===== src/rtl/eth_tx_arb_if.sv =====
// eth_tx_arb_if: request, frame-field and MAC handshake bundle for eth_tx_arb.
// slave = arbiter side, master = requesters plus MAC side.
interface eth_tx_arb_if;
    // requester 0/1 frame requests and header fields
    logic        req0;
    logic        req1;
    logic [10:0] len0;
    logic [10:0] len1;
    logic [47:0] dmac0;
    logic [47:0] dmac1;
    logic [15:0] type0;
    logic [15:0] type1;
    // MAC transmit-enable, watched for frame start/end
    logic        mii_tx_en;
    // MAC launch and latched frame fields
    logic        tx_go;
    logic [10:0] data_len;
    logic [47:0] des_mac;
    logic [15:0] len_type;
    // payload mux select, status and completion pulses
    logic        sel;
    logic        busy;
    logic        done0;
    logic        done1;
    logic        err;

    modport slave (
        input  req0, req1,
        input  len0, len1,
        input  dmac0, dmac1,
        input  type0, type1,
        input  mii_tx_en,
        output tx_go, data_len,
        output des_mac, len_type,
        output sel, busy,
        output done0, done1, err
    );

    modport master (
        output req0, req1,
        output len0, len1,
        output dmac0, dmac1,
        output type0, type1,
        output mii_tx_en,
        input  tx_go, data_len,
        input  des_mac, len_type,
        input  sel, busy,
        input  done0, done1, err
    );
endinterface


===== src/rtl/eth_tx_arb.sv =====
// eth_tx_arb: round-robin arbiter sharing one Ethernet TX MAC between two
// requesters. Ports: mii_tx_clk, rst (sync, active high), bus (slave side).
// A grant latches the winner's header fields, launches the MAC with a
// one-cycle tx_go, follows mii_tx_en through the frame, reports completion
// on done0/done1 (with err on bad length or start timeout) and then holds
// an inter-frame gap before arbitrating again.
module eth_tx_arb #(
    parameter int IFG_CYC  = 24,
    parameter int START_TO = 255
) (
    input  logic       mii_tx_clk,
    input  logic       rst,
    eth_tx_arb_if.slave bus
);

    localparam int CMAX = (IFG_CYC > START_TO) ? IFG_CYC : START_TO;
    localparam int CW   = $clog2(CMAX + 1);

    localparam logic [CW-1:0] TO_LAST  = CW'(START_TO - 1);
    localparam logic [CW-1:0] IFG_LAST = CW'(IFG_CYC - 1);
    localparam logic [10:0]   MAX_LEN  = 11'd1500;

    typedef enum logic [2:0] {
        IDLE,
        LAUNCH,
        WAIT_START,
        SEND,
        IFG
    } state_t;

    state_t        state;
    state_t        state_n;
    logic [CW-1:0] cnt;
    logic [CW-1:0] cnt_n;

    // last: requester granted most recently (tie goes to the other one)
    logic          last;
    logic          last_n;
    // bad: latched length check of the current grant
    logic          bad;
    logic          bad_n;

    logic          sel_q;
    logic          sel_n;
    logic [10:0]   len_q;
    logic [10:0]   len_n;
    logic [47:0]   mac_q;
    logic [47:0]   mac_n;
    logic [15:0]   typ_q;
    logic [15:0]   typ_n;

    logic          go_q;
    logic          go_n;
    logic          d0_q;
    logic          d0_n;
    logic          d1_q;
    logic          d1_n;
    logic          err_q;
    logic          err_n;

    logic          win;
    logic [10:0]   win_len;
    logic [47:0]   win_mac;
    logic [15:0]   win_typ;
    logic          len_ok;

    // winner select; the three arms are mutually exclusive
    always_comb begin
        win = 1'b0;
        unique case (1'b1)
            (bus.req0 & bus.req1):  win = ~last;
            (bus.req1 & ~bus.req0): win = 1'b1;
            default:                win = 1'b0;
        endcase
    end

    assign win_len = win ? bus.len1  : bus.len0;
    assign win_mac = win ? bus.dmac1 : bus.dmac0;
    assign win_typ = win ? bus.type1 : bus.type0;
    assign len_ok  = (win_len != 11'd0) && (win_len <= MAX_LEN);

    always_comb begin
        state_n = state;
        cnt_n   = cnt;
        last_n  = last;
        bad_n   = bad;
        sel_n   = sel_q;
        len_n   = len_q;
        mac_n   = mac_q;
        typ_n   = typ_q;
        go_n    = 1'b0;
        d0_n    = 1'b0;
        d1_n    = 1'b0;
        err_n   = 1'b0;

        unique case (state)
            IDLE: begin
                if (bus.req0 | bus.req1) begin
                    state_n = LAUNCH;
                    last_n  = win;
                    sel_n   = win;
                    len_n   = win_len;
                    mac_n   = win_mac;
                    typ_n   = win_typ;
                    bad_n   = ~len_ok;
                    // pulses are registered, so they show in LAUNCH
                    go_n    = len_ok;
                    err_n   = ~len_ok;
                    d0_n    = ~len_ok & ~win;
                    d1_n    = ~len_ok & win;
                end
            end
            LAUNCH: begin
                cnt_n   = '0;
                state_n = bad ? IDLE : WAIT_START;
            end
            WAIT_START: begin
                if (bus.mii_tx_en) begin
                    state_n = SEND;
                    cnt_n   = '0;
                end else if (cnt == TO_LAST) begin
                    state_n = IFG;
                    cnt_n   = '0;
                    err_n   = 1'b1;
                    d0_n    = ~sel_q;
                    d1_n    = sel_q;
                end else begin
                    cnt_n = cnt + 1'b1;
                end
            end
            SEND: begin
                if (!bus.mii_tx_en) begin
                    state_n = IFG;
                    cnt_n   = '0;
                    d0_n    = ~sel_q;
                    d1_n    = sel_q;
                end
            end
            IFG: begin
                if (cnt == IFG_LAST) begin
                    state_n = IDLE;
                    cnt_n   = '0;
                end else begin
                    cnt_n = cnt + 1'b1;
                end
            end
            default: begin
                state_n = IDLE;
                cnt_n   = '0;
            end
        endcase
    end

    always_ff @(posedge mii_tx_clk) begin
        if (rst) begin
            state <= IDLE;
            cnt   <= '0;
            last  <= 1'b1;
            bad   <= 1'b0;
            sel_q <= 1'b0;
            len_q <= '0;
            mac_q <= '0;
            typ_q <= '0;
            go_q  <= 1'b0;
            d0_q  <= 1'b0;
            d1_q  <= 1'b0;
            err_q <= 1'b0;
        end else begin
            state <= state_n;
            cnt   <= cnt_n;
            last  <= last_n;
            bad   <= bad_n;
            sel_q <= sel_n;
            len_q <= len_n;
            mac_q <= mac_n;
            typ_q <= typ_n;
            go_q  <= go_n;
            d0_q  <= d0_n;
            d1_q  <= d1_n;
            err_q <= err_n;
        end
    end

    assign bus.tx_go    = go_q;
    assign bus.data_len = len_q;
    assign bus.des_mac  = mac_q;
    assign bus.len_type = typ_q;
    assign bus.sel      = sel_q;
    assign bus.busy     = (state != IDLE);
    assign bus.done0    = d0_q;
    assign bus.done1    = d1_q;
    assign bus.err      = err_q;

endmodule


===== src/flat_wrapper.sv =====
// flat-port wrapper written by rule: the top's interface ports become plain ports
module eth_tx_arb_flat 
#(
    parameter int IFG_CYC  = 24,
    parameter int START_TO = 255
)
  (mii_tx_clk, rst, bus_req0, bus_req1, bus_len0, bus_len1, bus_dmac0, bus_dmac1, bus_type0, bus_type1, bus_mii_tx_en, bus_tx_go, bus_data_len, bus_des_mac, bus_len_type, bus_sel, bus_busy, bus_done0, bus_done1, bus_err);
  eth_tx_arb_if bus_i ();
  input  logic mii_tx_clk;
  input  logic rst;
  input wire logic [$bits(bus_i.req0)-1:0] bus_req0;
  input wire logic [$bits(bus_i.req1)-1:0] bus_req1;
  input wire logic [$bits(bus_i.len0)-1:0] bus_len0;
  input wire logic [$bits(bus_i.len1)-1:0] bus_len1;
  input wire logic [$bits(bus_i.dmac0)-1:0] bus_dmac0;
  input wire logic [$bits(bus_i.dmac1)-1:0] bus_dmac1;
  input wire logic [$bits(bus_i.type0)-1:0] bus_type0;
  input wire logic [$bits(bus_i.type1)-1:0] bus_type1;
  input wire logic [$bits(bus_i.mii_tx_en)-1:0] bus_mii_tx_en;
  output wire logic [$bits(bus_i.tx_go)-1:0] bus_tx_go;
  output wire logic [$bits(bus_i.data_len)-1:0] bus_data_len;
  output wire logic [$bits(bus_i.des_mac)-1:0] bus_des_mac;
  output wire logic [$bits(bus_i.len_type)-1:0] bus_len_type;
  output wire logic [$bits(bus_i.sel)-1:0] bus_sel;
  output wire logic [$bits(bus_i.busy)-1:0] bus_busy;
  output wire logic [$bits(bus_i.done0)-1:0] bus_done0;
  output wire logic [$bits(bus_i.done1)-1:0] bus_done1;
  output wire logic [$bits(bus_i.err)-1:0] bus_err;
  assign bus_i.req0 = bus_req0;
  assign bus_i.req1 = bus_req1;
  assign bus_i.len0 = bus_len0;
  assign bus_i.len1 = bus_len1;
  assign bus_i.dmac0 = bus_dmac0;
  assign bus_i.dmac1 = bus_dmac1;
  assign bus_i.type0 = bus_type0;
  assign bus_i.type1 = bus_type1;
  assign bus_i.mii_tx_en = bus_mii_tx_en;
  assign bus_tx_go = bus_i.tx_go;
  assign bus_data_len = bus_i.data_len;
  assign bus_des_mac = bus_i.des_mac;
  assign bus_len_type = bus_i.len_type;
  assign bus_sel = bus_i.sel;
  assign bus_busy = bus_i.busy;
  assign bus_done0 = bus_i.done0;
  assign bus_done1 = bus_i.done1;
  assign bus_err = bus_i.err;
  eth_tx_arb #(.IFG_CYC(IFG_CYC), .START_TO(START_TO)) u_core (.mii_tx_clk(mii_tx_clk), .rst(rst), .bus(bus_i));
endmodule

===== config.mk =====
export PLATFORM = ihp-sg13g2
export DESIGN_NAME = eth_tx_arb_flat
export DESIGN_NICKNAME = d
export VERILOG_FILES = /design/src/rtl/eth_tx_arb_if.sv /design/src/rtl/eth_tx_arb.sv /design/src/flat_wrapper.sv
export SDC_FILE = /design/constraint.sdc
export NUM_CORES = 1
export LEC_CHECK = 0
export ABC_AREA = 1
export ABC_CLOCK_PERIOD_IN_PS = 1360
export BUFFER_PORTS_ARGS = -buffer_cell sg13g2_buf_2
export CORE_ASPECT_RATIO = 1.25
export CORE_MARGIN = 25
export CORE_UTILIZATION = 48
export DETAILED_ROUTE_END_ITERATION = 10
export PLACE_DENSITY = 0.81
export RECOVER_POWER = 25
export SYNTH_ARGS = -nofsm -noshare
export SYNTH_HDL_FRONTEND = slang
export SYNTH_SLANG_ARGS = --single-unit

===== constraint.sdc =====
create_clock -name mii_tx_clk -period 1.36 [get_ports mii_tx_clk]
set_input_delay 0.272 -clock mii_tx_clk [delete_from_list [all_inputs] [get_ports mii_tx_clk]]
set_output_delay 0.272 -clock mii_tx_clk [all_outputs]
set_load 0.02 [all_outputs]

===== ihp-sg13g2_excerpts/config.mk =====
# From ihp-sg13g2/config.mk (excerpt)
# A value set with ?= is a default, which the design's own settings replace.
export DONT_USE_CELLS += \
sg13g2_lgcp_1 \
sg13g2_sighold \
sg13g2_slgcp_1 \
sg13g2_dfrbp_2
export MIN_ROUTING_LAYER    ?= Metal2
export MAX_ROUTING_LAYER    ?= Metal5

===== ihp-sg13g2_excerpts/tech.lef =====
# From ihp-sg13g2/lef/sg13g2_tech.lef (excerpt)
LAYER Metal1
  TYPE ROUTING ;
  DIRECTION HORIZONTAL ;
  PITCH 0.42 ;
  WIDTH 0.16 ;
END Metal1
LAYER Metal2
  TYPE ROUTING ;
  DIRECTION VERTICAL ;
  PITCH 0.48 ;
  WIDTH 0.20 ;
END Metal2
LAYER Metal3
  TYPE ROUTING ;
  DIRECTION HORIZONTAL ;
  PITCH 0.42 ;
  WIDTH 0.20 ;
END Metal3
LAYER Metal4
  TYPE ROUTING ;
  DIRECTION VERTICAL ;
  PITCH 0.48 ;
  WIDTH 0.20 ;
END Metal4
LAYER Metal5
  TYPE ROUTING ;
  DIRECTION HORIZONTAL ;
  PITCH 0.42 ;
  WIDTH 0.20 ;
END Metal5
# From ihp-sg13g2/lef/sg13g2_stdcell.lef (excerpt)
SITE CoreSite
  CLASS CORE ;
  SIZE 0.48 BY 3.78 ;
END CoreSite

===== ihp-sg13g2_excerpts/setRC.tcl =====
# From ihp-sg13g2/setRC.tcl (excerpt)
# Resistance in kohm and capacitance in pF, per um of wire. Final timing uses extracted values instead.
set_layer_rc -layer Metal2 -resistance 2.53519E-03 -capacitance 1.69121E-04
set_layer_rc -layer Metal3 -resistance 1.54329E-03 -capacitance 1.82832E-04
set_layer_rc -layer Metal4 -resistance 6.31424E-04 -capacitance 1.66454E-04
set_layer_rc -layer Metal5 -resistance 6.84051E-04 -capacitance 8.57431E-05
set_wire_rc -signal -resistance 2.07259E-03 -capacitance 1.73072E-04
set_wire_rc -clock -resistance 2.48603E-03 -capacitance 1.44812E-04

===== ihp-sg13g2_excerpts/cells.lib =====
/* Parts of the Liberty data used for synthesis and timing (excerpt, values as in the source).
   Cells: for some kinds of gate, the type with the most total area after synthesis of run 1. It
   also covers part of the worst setup path after layout of run 1. Delay tables are given for some
   arcs of that path, cut to the rows and columns near its slews and loads. Other cells, attributes
   and tables are omitted. */
/* ihp-sg13g2/lib/sg13g2_stdcell_typ_1p20V_25C.lib */
library (sg13g2_stdcell_typ_1p20V_25C) {
  delay_model : table_lookup;
  capacitive_load_unit (1,pf);
  leakage_power_unit : "1pW";
  time_unit : "1ns";
  voltage_unit : "1V";
  input_threshold_pct_fall : 50;
  input_threshold_pct_rise : 50;
  nom_temperature : 25;
  nom_voltage : 1.2;
  output_threshold_pct_fall : 50;
  output_threshold_pct_rise : 50;
  slew_lower_threshold_pct_fall : 20;
  slew_lower_threshold_pct_rise : 20;
  slew_upper_threshold_pct_fall : 80;
  slew_upper_threshold_pct_rise : 80;
  operating_conditions (sg13g2_stdcell_typ_1p20V_25C) {
    process : 1;
    temperature : 25;
    voltage : 1.2;
  }
  lu_table_template (TIMING_DELAY_7x7ds1) {
    variable_1 : input_net_transition;
    variable_2 : total_output_net_capacitance;
  }
  cell (sg13g2_a21oi_1) {
    area : 9.072;
    cell_leakage_power : 114.477;
    pin (Y) {
      direction : "output";
      function : "!((A1*A2)+B1)";
      max_capacitance : 0.3;
      timing () {
        related_pin : "A1";
        timing_sense : negative_unate;
        timing_type : combinational;
        cell_rise (TIMING_DELAY_7x7ds1) {
          index_1 ("0.0186, 0.0966");
          index_2 ("0.001, 0.0234");
          values ( \
            "0.0469102, 0.178703", \
            "0.0726478, 0.211162" \
          );
        }
      }
    }
    pin (A1) {
      direction : "input";
      capacitance : 0.00301392;
    }
    pin (A2) {
      direction : "input";
      capacitance : 0.00304949;
    }
    pin (B1) {
      direction : "input";
      capacitance : 0.00287829;
    }
  }
  cell (sg13g2_buf_1) {
    area : 7.2576;
    pin (X) {
      direction : "output";
      function : "A";
      max_capacitance : 0.3;
      timing () {
        related_pin : "A";
        timing_sense : positive_unate;
        timing_type : combinational;
        cell_fall (TIMING_DELAY_7x7ds1) {
          index_1 ("0.0966, 0.174");
          index_2 ("0.001, 0.0234, 0.039");
          values ( \
            "0.0854813, 0.142136, 0.177085", \
            "0.105421, 0.163464, 0.198522" \
          );
        }
      }
    }
    pin (A) {
      direction : "input";
      capacitance : 0.00226339;
    }
  }
  cell (sg13g2_dfrbpq_1) {
    area : 48.9888;
    cell_leakage_power : 510.516;
    pin (Q) {
      direction : "output";
      function : "IQ";
      max_capacitance : 0.3;
      timing () {
        related_pin : "CLK";
        timing_sense : non_unate;
        timing_type : rising_edge;
        cell_fall (TIMING_DELAY_7x7ds1) {
          index_1 ("0.0186, 0.0966");
          index_2 ("0.001, 0.0234, 0.039");
          values ( \
            "0.154285, 0.209118, 0.243731", \
            "0.191894, 0.246853, 0.281603" \
          );
        }
      }
    }
    pin (CLK) {
      direction : "input";
      capacitance : 0.00276968;
    }
    pin (D) {
      direction : "input";
      capacitance : 0.00141962;
    }
    pin (RESET_B) {
      direction : "input";
      capacitance : 0.00508666;
    }
    ff (IQ,IQN) {
      clear : "RESET_B'";
      clocked_on : "CLK";
      next_state : "D";
    }
  }
  cell (sg13g2_nand2_1) {
    area : 7.2576;
    cell_leakage_power : 81.2456;
    pin (Y) {
      direction : "output";
      function : "!(A*B)";
      max_capacitance : 0.3;
    }
    pin (A) {
      direction : "input";
      capacitance : 0.00288593;
    }
    pin (B) {
      direction : "input";
      capacitance : 0.00297812;
    }
  }
  cell (sg13g2_nand2_2) {
    area : 10.8864;
    pin (Y) {
      direction : "output";
      function : "!(A*B)";
      max_capacitance : 0.6;
      timing () {
        related_pin : "A";
        timing_sense : negative_unate;
        timing_type : combinational;
        cell_fall (TIMING_DELAY_7x7ds1) {
          index_1 ("0.0186, 0.0966");
          index_2 ("0.001, 0.0468, 0.078");
          values ( \
            "0.027759, 0.128487, 0.194985", \
            "0.0486642, 0.169885, 0.237191" \
          );
        }
      }
    }
    pin (A) {
      direction : "input";
      capacitance : 0.00559162;
    }
    pin (B) {
      direction : "input";
      capacitance : 0.00571313;
    }
  }
  cell (sg13g2_nand2b_1) {
    area : 9.072;
    pin (Y) {
      direction : "output";
      function : "!(!A_N*B)";
      max_capacitance : 0.3;
      timing () {
        related_pin : "B";
        timing_sense : negative_unate;
        timing_type : combinational;
        cell_rise (TIMING_DELAY_7x7ds1) {
          index_1 ("0.0186, 0.0966, 0.174");
          index_2 ("0.001, 0.0234");
          values ( \
            "0.0261567, 0.0904872", \
            "0.0523392, 0.133828", \
            "0.0661732, 0.168479" \
          );
        }
      }
    }
    pin (A_N) {
      direction : "input";
      capacitance : 0.00224218;
    }
    pin (B) {
      direction : "input";
      capacitance : 0.00302537;
    }
  }
  cell (sg13g2_nand3_1) {
    area : 9.072;
    pin (Y) {
      direction : "output";
      function : "!(A*B*C)";
      max_capacitance : 0.3;
      timing () {
        related_pin : "A";
        timing_sense : negative_unate;
        timing_type : combinational;
        cell_fall (TIMING_DELAY_7x7ds1) {
          index_1 ("0.0186, 0.0966");
          index_2 ("0.001, 0.0234, 0.039");
          values ( \
            "0.0439296, 0.180243, 0.273306", \
            "0.0694206, 0.217081, 0.310674" \
          );
        }
      }
    }
    pin (A) {
      direction : "input";
      capacitance : 0.00287977;
    }
    pin (B) {
      direction : "input";
      capacitance : 0.00300949;
    }
    pin (C) {
      direction : "input";
      capacitance : 0.00297917;
    }
  }
  cell (sg13g2_nor2b_1) {
    area : 9.072;
    pin (Y) {
      direction : "output";
      function : "!(A+!B_N)";
      max_capacitance : 0.3;
      timing () {
        related_pin : "B_N";
        timing_sense : positive_unate;
        timing_type : combinational;
        cell_rise (TIMING_DELAY_7x7ds1) {
          index_1 ("0.0186, 0.0966");
          index_2 ("0.001, 0.0234");
          values ( \
            "0.0718906, 0.203199", \
            "0.105429, 0.236985" \
          );
        }
      }
    }
    pin (A) {
      direction : "input";
      capacitance : 0.00292348;
    }
    pin (B_N) {
      direction : "input";
      capacitance : 0.00226593;
    }
  }
}

Use of the excerpt's cells after synthesis of run 1
Instances and area: dfrbpq_1 (count 93, total area 4556.0 um^2); a21oi_1 (count 147, total area 1333.6 um^2); nand2_1 (count 95, total area 689.5 um^2); buf_1 (count 22, total area 159.7 um^2); nand2_2 (count 11, total area 119.8 um^2); nand3_1 (count 10, total area 90.7 um^2); nand2b_1 (count 8, total area 72.6 um^2); nor2b_1 (count 3, total area 27.2 um^2); other types (19) (count 183, total area 1698.3 um^2); total (count 572, total area 8747.2 um^2).

Cell delays on the worst setup path of the routed design of run 1
With extracted wires. A load is pins plus wire; the timer also models wire resistance, so a delay can differ from the table's value at that load.

Kind: register to register. Clock arrival at the launching flip-flop: 0.2927 ns.

Arc by arc: dfrbpq_1 (timing arc CLK to Q, transitions rise to fall, input wire delay 0.0000 ns, input slew 0.0279 ns, fanout 2, output load 0.0158 pF, cell delay 0.1949 ns, arrival at the output 0.4876 ns); nand2_2 (timing arc A to Y, transitions fall to rise, input wire delay 0.0003 ns, input slew 0.0565 ns, fanout 3, output load 0.0136 pF, cell delay 0.0508 ns, arrival at the output 0.5387 ns); nand2_2 (timing arc A to Y, transitions rise to fall, input wire delay 0.0001 ns, input slew 0.0428 ns, fanout 8, output load 0.0382 pF, cell delay 0.1204 ns, arrival at the output 0.6593 ns); buf_1 (timing arc A to X, transitions fall to fall, input wire delay 0.0013 ns, input slew 0.1254 ns, fanout 3, output load 0.0193 pF, cell delay 0.1394 ns, arrival at the output 0.7999 ns); nand2b_1 (timing arc B to Y, transitions fall to rise, input wire delay 0.0002 ns, input slew 0.0695 ns, fanout 1, output load 0.0040 pF, cell delay 0.0532 ns, arrival at the output 0.8533 ns); nand2_1 (timing arc A to Y, transitions rise to fall, input wire delay 0.0000 ns, input slew 0.0399 ns, fanout 2, output load 0.0076 pF, cell delay 0.0656 ns, arrival at the output 0.9189 ns); nand2_1 (timing arc B to Y, transitions fall to rise, input wire delay 0.0000 ns, input slew 0.0564 ns, fanout 2, output load 0.0061 pF, cell delay 0.0554 ns, arrival at the output 0.9744 ns); nor2b_1 (timing arc B_N to Y, transitions rise to rise, input wire delay 0.0000 ns, input slew 0.0438 ns, fanout 1, output load 0.0036 pF, cell delay 0.0982 ns, arrival at the output 1.0726 ns); nand2_1 (timing arc B to Y, transitions rise to fall, input wire delay 0.0000 ns, input slew 0.0567 ns, fanout 1, output load 0.0037 pF, cell delay 0.0591 ns, arrival at the output 1.1317 ns); nand2_1 (timing arc A to Y, transitions fall to rise, input wire delay 0.0000 ns, input slew 0.0363 ns, fanout 1, output load 0.0066 pF, cell delay 0.0446 ns, arrival at the output 1.1764 ns); nand2_2 (timing arc A to Y, transitions rise to fall, input wire delay 0.0000 ns, input slew 0.0436 ns, fanout 1, output load 0.0072 pF, cell delay 0.0490 ns, arrival at the output 1.2254 ns); nand2_2 (timing arc A to Y, transitions fall to rise, input wire delay 0.0001 ns, input slew 0.0394 ns, fanout 4, output load 0.0205 pF, cell delay 0.0562 ns, arrival at the output 1.2817 ns); nand3_1 (timing arc A to Y, transitions rise to fall, input wire delay 0.0003 ns, input slew 0.0627 ns, fanout 1, output load 0.0042 pF, cell delay 0.0785 ns, arrival at the output 1.3605 ns); a21oi_1 (timing arc A1 to Y, transitions fall to rise, input wire delay 0.0000 ns, input slew 0.0649 ns, fanout 1, output load 0.0025 pF, cell delay 0.0715 ns, arrival at the output 1.4321 ns).

Arrival time: 1.4321 ns. Data required time: 1.5299 ns. Path slack: 0.0978 ns.

==> results of run 1 <==
## cell usage after synthesis
cell      count
dfrbpq_1     93
nor4_1        4
buf_8         3
nand2_1      95
a21oi_1     147
tiehi         1
nor2b_2       1
nor3_2        2
nor2_2        2
inv_2         3
nand2b_2      1
nand4_1       1
nor3_1       16
buf_4        12
buf_2         7
nand3_1      10
xor2_1        1
a21o_1        1
nor2b_1       3
nand3b_1      4
xnor2_1       1
buf_1        22
nand2_2      11
nor2_1       23
inv_1        24
nand2b_1      8
o21ai_1      76
## layer usage
metal / share of wire / vias up
Metal2: 0.54 / 2406
Metal3: 0.43 / 154
Metal5: 0.00023 / -
Metal4: 0.028 / 2
Metal1: - / 2696
## cell type report
| class | count | area [um2] |
|---|---|---|
| Fill cell | 912 | 5190 |
| Inverter | 27 | 154 |
| Sequential cell | 93 | 4560 |
| Clock buffer | 17 | 749 |
| Tie cell | 93 | 675 |
| Multi-Input combinational cell | 407 | 3580 |
| Timing Repair Buffer | 316 | 2770 |
| Clock inverter | 3 | 16.3 |
## placed cells by master (no fill, tap or decap)
| cell | synthesis | layout |
|---|---|---|
| buf_16 | 0 | 16 |
| nor4_1 | 4 | 3 |
| buf_2 | 7 | 211 |
| nand2b_1 | 8 | 8 |
| dfrbpq_1 | 93 | 93 |
| a21oi_2 | 0 | 1 |
| buf_1 | 22 | 99 |
| inv_1 | 24 | 26 |
| nand2_2 | 11 | 11 |
| nor2_2 | 2 | 2 |
| a21oi_1 | 147 | 146 |
| buf_8 | 3 | 6 |
| nand4_1 | 1 | 1 |
| nand2b_2 | 1 | 1 |
| o21ai_1 | 76 | 76 |
| buf_4 | 12 | 1 |
| xor2_1 | 1 | 1 |
| nor4_2 | 0 | 1 |
| tiehi | 1 | 93 |
| nand3_1 | 10 | 10 |
| nand3b_1 | 4 | 4 |
| nand2_1 | 95 | 95 |
| nor2b_1 | 3 | 3 |
| nor3_1 | 16 | 16 |
| inv_2 | 3 | 4 |
| nor2b_2 | 1 | 1 |
| a21o_1 | 1 | 1 |
| xnor2_1 | 1 | 1 |
| nor3_2 | 2 | 2 |
| nor2_1 | 23 | 23 |
## logic make-up after synthesis
kind of cell | Yosys count | synth area share
xor gates and xnor gates | 2 | 0.00332
DFF | 93 | 0.521
other | 1 | 0.000830
AOI/OAI and AO/OA | 224 | 0.233
buffers and inverters | 71 | 0.0709
and+or+nand+nor | 181 | 0.171
## worst max path at each step
stage,endpoint,slack (ns),cells past startpoint
floorplan,u_core.bus.done0,0.14,14
finish,u_core.bus.done0,0.1,13
CTS,u_core.bus.des_mac[3],0.04,7
global route,u_core.bus.done0,0.0005,10
detailed placement,u_core.bus.des_mac[16],-0.05,7
global placement,u_core.bus.done0,0.02,14
## repair_timing
item | 4_1_cts | 5_1_grt
setup buffers | 0 | 1
pin swaps | 0 | 1
gates cloned | 0 | 0
setup endpoints to repair | 37 | 50
gates resized for setup | 1 | 3
## critical path: stages, from the launching register on
cell and delay, ns:
dfrbpq_1 0.19, nand2_2 0.05, nand2_2 0.12, buf_1 0.14, nand2b_1 0.05, nand2_1 0.07, nand2_1 0.06, nor2b_1 0.10
nand2_1 0.06, nand2_1 0.04, nand2_2 0.05, nand2_2 0.06, nand3_1 0.08, a21oi_1 0.07
## through the flow
stage / power [mW] / TNS (ns)
finish: 10.4 / 0
global route: 10.9 / 0
CTS: 10.5 / 0
detailed placement: 7.89 / -0.573
global placement: 7.82 / 0
floorplan: 6.67 / 0
## registers in the layout (all words and copies together), names as in the netlist
name                 cells
u_core.bus.done1         1
u_core.cnt               8
u_core.bus.data_len     11
u_core.bad               1
u_core.bus.len_type     16
u_core.bus.tx_go         1
u_core.bus.err           1
u_core.bus.des_mac      48
u_core.bus.sel           1
u_core.state             3
u_core.bus.done0         1
u_core.last              1
## power by group through the flow
stage	clock network, mW	registers (mW)	logic (mW)
5_1_grt	2.73	5.04	3.12
4_1_cts	2.63	4.98	2.90
2_1_floorplan	0	5.34	1.33
3_5_place_dp	0	5.01	2.88
3_3_place_gp	0	4.99	2.83
6_report	2.58	4.97	2.83
==> metrics.cfg, run 1 <==
[floorplanning]
start_util=0.494
die_x_um=171
nWellTaps=0
io_pins=236
std_cell_rows=39
core_mm2=0.0177
dieArea_mm2=0.0343
die_h_um=201

[route]
wl_metal2_um=13900
ant_nets=0
drtIter0Drc=355
via_per_inst=5.50
num_vias=5258
wl_metal4_um=708
wl_metal3_um=11000
wl_um=25600
wl_per_cell_um=26.8
drt_pass1_iterations=5
drc=0

[synthesis]
synth_area_leaders=dfrbpq_1 52%, a21oi_1 15%, nand2_1 7.9%
yosysWarnings=1
synthCells=572
synth_seq_cells=93
seq_area_frac_synth=0.521
synth_top_area_frac=0.521
synth_top_area_cell=dfrbpq_1
syn_avg_cell_area_um2=15.3
yosysUniqueCellTypes=27
syn_area_mm2=0.00875

[layout]
stdcell_area_mm2=0.0125
final_util=0.706
stdcell_count=956
final_nets=1110
syn2layout_area_growth_pct=42.9
antennaDiodeCount=0
drive_above_1_share=0.269

[power]
p_sw_frac=0.277
clkPwrFrac=0.248
p_switching_mw=2.88
share_comb_of_total_power=0.273
pwr-share-seq=0.479
leakagePower_nw=398
pwr_density_cell_mw_per_mm2=831
internal_power_mw=7.51
ir_drop_mv=67.8

[sta]
relSlewSlack=0.884
drv_fanout=1
whs_ns=0.152
tightestPinTransition_ns=0.292
min_period_ns=1.26
setup_violations=0
finalMaxSlewViolations=0
finalHoldViolations=0
postLayoutSetupSlackWorst_ns=0.0978
fmax_mhz=792
post-route-period-util=0.928
rsz0062_at_grt=no
skew_ns=0.00427

[placement]
dp_slack_ns=-0.0496
dp.cells=935
dp_hpwl_um=21500
port_buffers=235
placed_area_mm2=0.0118
gp_congestion=0.617

[min_path]
hold_class=input port to register
worstHoldStart=bus_dmac1[8]
hold_end=u_core.bus.des_mac[8]
holdPathStages=3

[grt]
grt_pass1_wl_um=37400
grt_max_degree=17
gr-max-usage-layer=Metal2
grt_antenna_before_repair=0
use_metal3=0.152
grtUsagemetal4=0
grt_pass1_vias=5275
use_metal2=0.256
grt.total_usage=0.0991
gr-total-overflow=0

[setup_path]
cp-end-kind=register
reg2reg_to=u_core.bus.done0
r2r_cells=13
worstPathMaxFanout=8
crit_required_ns=1.53
crit-reg2reg-launch=u_core.last
critPathKind=register to register
cp.arrival_ns=1.43
r2r_slack_ns=0.1
cp-start-kind=register
crit_path_start=u_core.last

[clocking]
hold_buffers=0
cts_tree=built
clockBufferDepth=2
clk_latency_ns=0.29
cts_made_buffers=17
cts_sinks=93
cts_htree_levels=4
clkTransAtPathRegs_ns=0.03
root_buffer=buf_8

[status]
violations=max-fanout violations
status=finished, violations left

[job]
max_cap_viol_count=0

No activity file was read; power rests on OpenSTA's default activity.
==> run 2: changes to the inputs <==
--- a/config.mk
+++ b/config.mk
@@ -10,9 +10,9 @@
 export BUFFER_PORTS_ARGS = -buffer_cell sg13g2_buf_2
 export CORE_ASPECT_RATIO = 1.25
 export CORE_MARGIN = 25
-export CORE_UTILIZATION = 48
+export CORE_UTILIZATION = 30
 export DETAILED_ROUTE_END_ITERATION = 10
-export PLACE_DENSITY = 0.81
+export HOLD_SLACK_MARGIN = 0.1
 export RECOVER_POWER = 25
 export SYNTH_ARGS = -nofsm -noshare
 export SYNTH_HDL_FRONTEND = slang
==> run 2 against run 1 <==
  * Largest power group unchanged
  * The run still ends with max-fanout violations unresolved
  * Critical path depth is 2 lower
  * Clock-buffer cell count stayed put
  * Global-route usage is 2.9 points lower
  * Fmax is 3.6% higher
  * First-iteration DRC count is 24% lower
  * Via count is 3.9% lower
  * Final cell count is 1.2% higher
  * Total power is 2.6% higher
  * Worst setup slack better by 0.044 ns
  * Clock power hardly changed
==> metrics.cfg, run 2 (synthesis gave the netlist of run 1 again) <==
[sta]
skew_ns=0.00287  ; was 0.00427 ns
min_period_ns=1.22  ; was 1.26 ns
relSlewSlack=0.881  ; was 0.884
drv_fanout=1  ; unchanged
finalHoldViolations=0  ; unchanged
fmax_mhz=821  ; was 792 MHz
rsz0062_at_grt=no  ; unchanged
tns_ns=0  ; unchanged
finalMaxSlewViolations=0  ; unchanged
post-route-period-util=0.896  ; was 0.928
setup_violations=0  ; unchanged
tightestPinTransition_ns=0.299  ; was 0.292 ns
postLayoutSetupSlackWorst_ns=0.142  ; was 0.0978 ns

[setup_path]
path_delay_family=simple AND/OR/NAND/NOR gates  ; unchanged
cp.arrival_ns=1.39  ; was 1.43 ns
cp_slowest_cell=dfrbpq_1  ; unchanged
critPathKind=register to register  ; unchanged
cp_num_buf_inv=3  ; was 1
cp_common_cell=nor2_2
cp-end-kind=register  ; unchanged
crit_required_ns=1.53  ; about the same
r2r_slack_ns=0.14  ; was 0.1 ns
worstPathMaxFanout=4  ; was 8
crit_path_cell_trace=buf_1 > nand3_1 > nor2_2 > nor2_2 > inv_2 > nor2_2 > inv_1 > nor3_2 > nand2_2 > xor2_1 > nor2_1  ; was nand2_2 > nand2_2 > buf_1 > nand2b_1 > nand2_1 > nand2_1 > nor2b_1 > nand2_1 > nand2_1 > nand2_2 > nand2_2 > nand3_1 > a21oi_1
cp-start-kind=register  ; unchanged
worst_path_largest_cell_delay_ns=0.20  ; was 0.19 ns

[floorplanning]
core_mm2=0.0288  ; was 0.0177 mm2
die_h_um=241  ; was 201 um
dieArea_mm2=0.0488  ; was 0.0343 mm2
io_pins=236  ; unchanged
nWellTaps=0  ; unchanged
std_cell_rows=50  ; was 39
start_util=0.304  ; was 0.494
die_x_um=203  ; was 171 um

[route]
via_per_inst=5.23  ; was 5.50
drc=0  ; unchanged
drt_pass1_iterations=4  ; was 5
num_vias=5055  ; was 5258
drtIter0Drc=271  ; was 355
ant_nets=0  ; unchanged
wl_um=26200  ; was 25600 um
wl_per_cell_um=27.1  ; was 26.8 um

[clocking]
cts_made_buffers=17  ; unchanged
clockBufferDepth=2  ; unchanged
cts_htree_levels=4  ; unchanged
cts_sinks=93  ; unchanged
root_buffer=buf_8  ; unchanged
clk_latency_ns=0.30  ; was 0.29 ns
clkTransAtPathRegs_ns=0.03  ; about the same
cts_tree=built  ; unchanged

[layout]
final_nets=1121  ; was 1110
final_util=0.443  ; was 0.706
stdcell_area_mm2=0.0127  ; was 0.0125 mm2
layout_commonest_cell=buf_2  ; unchanged
antennaDiodeCount=0  ; unchanged
largest_reg_flops=48  ; unchanged
drive_above_1_share=0.275  ; was 0.269
syn2layout_area_growth_pct=45.7  ; was 42.9%
final_cell_mix=209 x buf_2, 147 x a21oi_1, 101 x buf_1  ; was 211 x buf_2, 146 x a21oi_1, 99 x buf_1

[grt]
grt_pass1_vias=5284  ; was 5275
grt.total_usage=0.0706  ; was 0.0991
grt_antenna_before_repair=0  ; unchanged
gr-total-overflow=0  ; unchanged
grt_pass1_wl_um=38000  ; was 37400 um
grt_max_degree=17  ; unchanged

[status]
violations=max-fanout violations  ; unchanged
status=finished, violations left  ; unchanged

[placement]
dp_hpwl_um=22200  ; was 21500 um
port_buffers=235  ; unchanged
placed_area_mm2=0.0120  ; was 0.0118 mm2
gp_congestion=0.559  ; was 0.617
dp_slack_ns=-0.0156  ; was -0.0496 ns

[power]
pwr_density_cell_mw_per_mm2=836  ; was 831 mW/mm2
total_power_mw=10.7  ; was 10.4 mW
ir_drop_mv=15.2  ; was 67.8 mV
leakagePower_nw=1060  ; was 398 nW

[min_path]
hold_class=input port to register  ; unchanged

[job]
max_cap_viol_count=0  ; unchanged

## run 2: cell types whose count changed in the layout (fill, tap and decap cells not counted), moves of 2 or more
cell | before | now
buf_1 | 99 | 101
buf_2 | 211 | 209
buf_4 | 1 | 3
buf_8 | 6 | 14
nor2_1 | 23 | 21
nor2_2 | 2 | 4
## run 2: area by class of cell
type / count / area (um2)
clock buffers: 17 / 749
clock inverters: 3 / 16.3
fillers: 1866 / 16000
inverters: 27 / 152
multi-input cells: 407 / 3570
flip-flops and latches: 93 / 4560
tie cells: 93 / 675
repair buffers: 327 / 3020
## run 2: worst paths after layout
path,from,endpoint,cells past startpoint
setup / recovery,u_core.state[1],u_core.cnt[7],11
hold / removal,bus_dmac1[27],u_core.bus.des_mac[27],3
setup reg to reg,u_core.state[1],u_core.cnt[7],11
hold reg to reg,u_core.cnt[1],u_core.cnt[1],2
## run 2: worst register-to-register path: stages, from the launching register on
cell and delay, ns:
dfrbpq_1 0.20, buf_1 0.11, nand3_1 0.08, nor2_2 0.05, nor2_2 0.08, inv_2 0.06
nor2_2 0.07, inv_1 0.08, nor3_2 0.13, nand2_2 0.08, xor2_1 0.11, nor2_1 0.06
## run 2: per-stage QoR
step           std cells  hold WS [ns]
2_1_floorplan        664         0.278
3_3_place_gp         947         0.296
4_1_cts              967         0.125
3_5_place_dp         947         0.305
6_report             967         0.149
5_1_grt              967         0.124
## run 2: repair_timing
action	CTS	global route
hold buffers	0	0
setup buffers	0	0
resized for setup	0	3
endpoints found under the setup margin	0	3
## run 2: where the power goes
group / internal, mW / switching [mW]
logic: 1.25 / 1.84
registers: 4.71 / 0.248
clock network: 1.77 / 0.845
total: 7.73 / 2.93
## run 2: layer usage
layer,up-vias,part of all wire,global-route usage,wire (um)
Metal1,2717,-,-,-
Metal2,2257,0.54,0.180,14300
Metal3,81,0.44,0.110,11400
Metal4,0,0.019,0,506
Metal5,-,0,0,0
==> run 3: changes to the inputs <==
--- a/config.mk
+++ b/config.mk
@@ -8,12 +8,13 @@
 export ABC_AREA = 1
 export ABC_CLOCK_PERIOD_IN_PS = 1360
 export BUFFER_PORTS_ARGS = -buffer_cell sg13g2_buf_2
+export CAP_MARGIN = 20
 export CORE_ASPECT_RATIO = 1.25
 export CORE_MARGIN = 25
 export CORE_UTILIZATION = 30
 export DETAILED_ROUTE_END_ITERATION = 10
 export HOLD_SLACK_MARGIN = 0.1
-export RECOVER_POWER = 25
+export RECOVER_POWER = 50
 export SYNTH_ARGS = -nofsm -noshare
 export SYNTH_HDL_FRONTEND = slang
 export SYNTH_SLANG_ARGS = --single-unit
==> run 3 against run 2 <==
  * The run still ends with max-fanout violations unresolved
  * Wire length decreased by 0.13%
  * Total power decreased by 0.61%
  * Register-to-register slack barely moved
  * Sequential share of layout area grew 0.19 points
  * Clock power barely moved
  * Critical path type unchanged
  * Critical endpoint unchanged
  * Largest power group unchanged
  * Highest routed layer unchanged
==> metrics.cfg, run 3 (synthesis gave the netlist of run 1 again) <==
[status]
status=finished, violations left  ; unchanged
violations=max-fanout violations  ; unchanged

[min_path]
hold_class=input port to register  ; unchanged
holdPathStages=3  ; unchanged

[layout]
final_util=0.441  ; was 0.443
final_nets=1121  ; unchanged
stdcell_area_mm2=0.0127  ; about the same
layout_commonest_cell=buf_2  ; unchanged
antennaDiodeCount=0  ; unchanged
final_cell_mix=172 x buf_2, 147 x a21oi_1, 138 x buf_1  ; was 209 x buf_2, 147 x a21oi_1, 101 x buf_1
largest_reg_flops=48  ; unchanged
syn2layout_area_growth_pct=45.0  ; was 45.7%
drive_above_1_share=0.237  ; was 0.275

[setup_path]
worst_path_largest_cell_delay_ns=0.20  ; about the same
path_delay_family=simple AND/OR/NAND/NOR gates  ; unchanged
crit_required_ns=1.53  ; about the same
cp_common_cell=nor2_2  ; unchanged
crit_path_cell_trace=buf_1 > nand3_1 > nor2_2 > nor2_2 > inv_2 > nor2_2 > inv_1 > nor3_2 > nand2_2 > xor2_1 > nor2_1  ; unchanged
cp_num_buf_inv=3  ; unchanged
cp-start-kind=register  ; unchanged
critPathKind=register to register  ; unchanged
cp_num_cells=11  ; unchanged
worstPathMaxFanout=4  ; unchanged
r2r_cells=11  ; unchanged
cp-end-kind=register  ; unchanged
cp_slowest_cell=dfrbpq_1  ; unchanged
cp.arrival_ns=1.39  ; about the same

[sta]
relSlewSlack=0.883  ; was 0.881
finalMaxSlewViolations=0  ; unchanged
fmax_mhz=823  ; was 821 MHz
tns_ns=0  ; unchanged
whs_ns=0.150  ; was 0.149 ns
finalHoldViolations=0  ; unchanged
rsz0062_at_grt=no  ; unchanged
skew_ns=0.00291  ; was 0.00287 ns
postLayoutSetupSlackWorst_ns=0.144  ; was 0.142 ns
min_period_ns=1.22  ; about the same
post-route-period-util=0.894  ; was 0.896
tightestPinTransition_ns=0.293  ; was 0.299 ns
setup_violations=0  ; unchanged
drv_fanout=1  ; unchanged

[route]
num_vias=5047  ; was 5055
wl_um=26100  ; was 26200 um
wl_metal4_um=601  ; was 506 um
ant_nets=0  ; unchanged
drc=0  ; unchanged
via_per_inst=5.22  ; was 5.23
highest_layer=Metal4  ; unchanged
wl_metal3_um=11400  ; about the same
wl_metal2_um=14200  ; was 14300 um
drt_pass1_iterations=4  ; unchanged
drtIter0Drc=226  ; was 271
wl_per_cell_um=27.0  ; was 27.1 um

[clocking]
clockBufferDepth=2  ; unchanged
cts_htree_levels=4  ; unchanged
cts_made_buffers=17  ; unchanged
root_buffer=buf_8  ; unchanged
cts_tree=built  ; unchanged
clkTransAtPathRegs_ns=0.03  ; about the same
cts_resized=0  ; unchanged
cts_setup_buffers=0  ; unchanged
hold_buffers=0  ; unchanged
cts_sinks=93  ; unchanged
clk_latency_ns=0.30  ; about the same

[floorplanning]
die_h_um=241  ; unchanged
die_x_um=203  ; unchanged
io_pins=236  ; unchanged
nWellTaps=0  ; unchanged
start_util=0.304  ; unchanged
dieArea_mm2=0.0488  ; unchanged
core_mm2=0.0288  ; unchanged
std_cell_rows=50  ; unchanged

[grt]
grt_pass1_vias=5284  ; unchanged
grt_pass1_wl_um=38000  ; unchanged
grt_antenna_before_repair=0  ; unchanged
grt.total_usage=0.0706  ; unchanged
gr-total-overflow=0  ; unchanged
grt_max_degree=17  ; unchanged

[placement]
placed_area_mm2=0.0120  ; unchanged
dp_hpwl_um=22200  ; unchanged
gp_congestion=0.559  ; unchanged
dp_slack_ns=-0.0156  ; unchanged
port_buffers=235  ; unchanged

[power]
ir_drop_mv=15.5  ; was 15.2 mV
leakagePower_nw=1060  ; about the same
pwr_density_cell_mw_per_mm2=836  ; about the same

[job]
max_cap_viol_count=0  ; unchanged

run 3: power by group:
| group | total (mW) | internal (mW) | switching, mW |
|---|---|---|---|
| clock network | 2.61 | 1.77 | 0.844 |
| registers | 4.95 | 4.71 | 0.243 |
| logic | 3.03 | 1.19 | 1.84 |
run 3: tightest hold or removal path, cell delays in order:
cell and delay, ns:
buf_2 0.06, nand2_1 0.03, a21oi_1 0.05
run 3: area by class of cell:
type	count	area, um2
clock buffer	17	749
clock inverter	3	16.3
fill	1883	16100
inverter	27	152
multi-input combinational	407	3570
sequential	93	4560
tie	93	675
timing repair buffer	327	2960
run 3: per-stage QoR:
stage	power [mW]	std cells
global placement	8.19	947
CTS	10.9	967
detailed placement	8.20	947
global route	11.2	967
floorplan	6.67	664
finish	10.6	967
run 3: layer usage:
metal / GRT usage / up-vias
Metal5: 0 / -
Metal4: 0 / 0
Metal3: 0.110 / 75
Metal2: 0.180 / 2259
Metal1: - / 2713
run 3: path summary, 6_finish.rpt:
path / start / to / slack (ns)
max: u_core.state[1] / u_core.cnt[7] / 0.14
min: bus_dmac1[27] / u_core.bus.des_mac[27] / 0.15
max reg2reg: u_core.state[1] / u_core.cnt[7] / 0.14
min reg2reg: u_core.cnt[1] / u_core.cnt[1] / 0.31
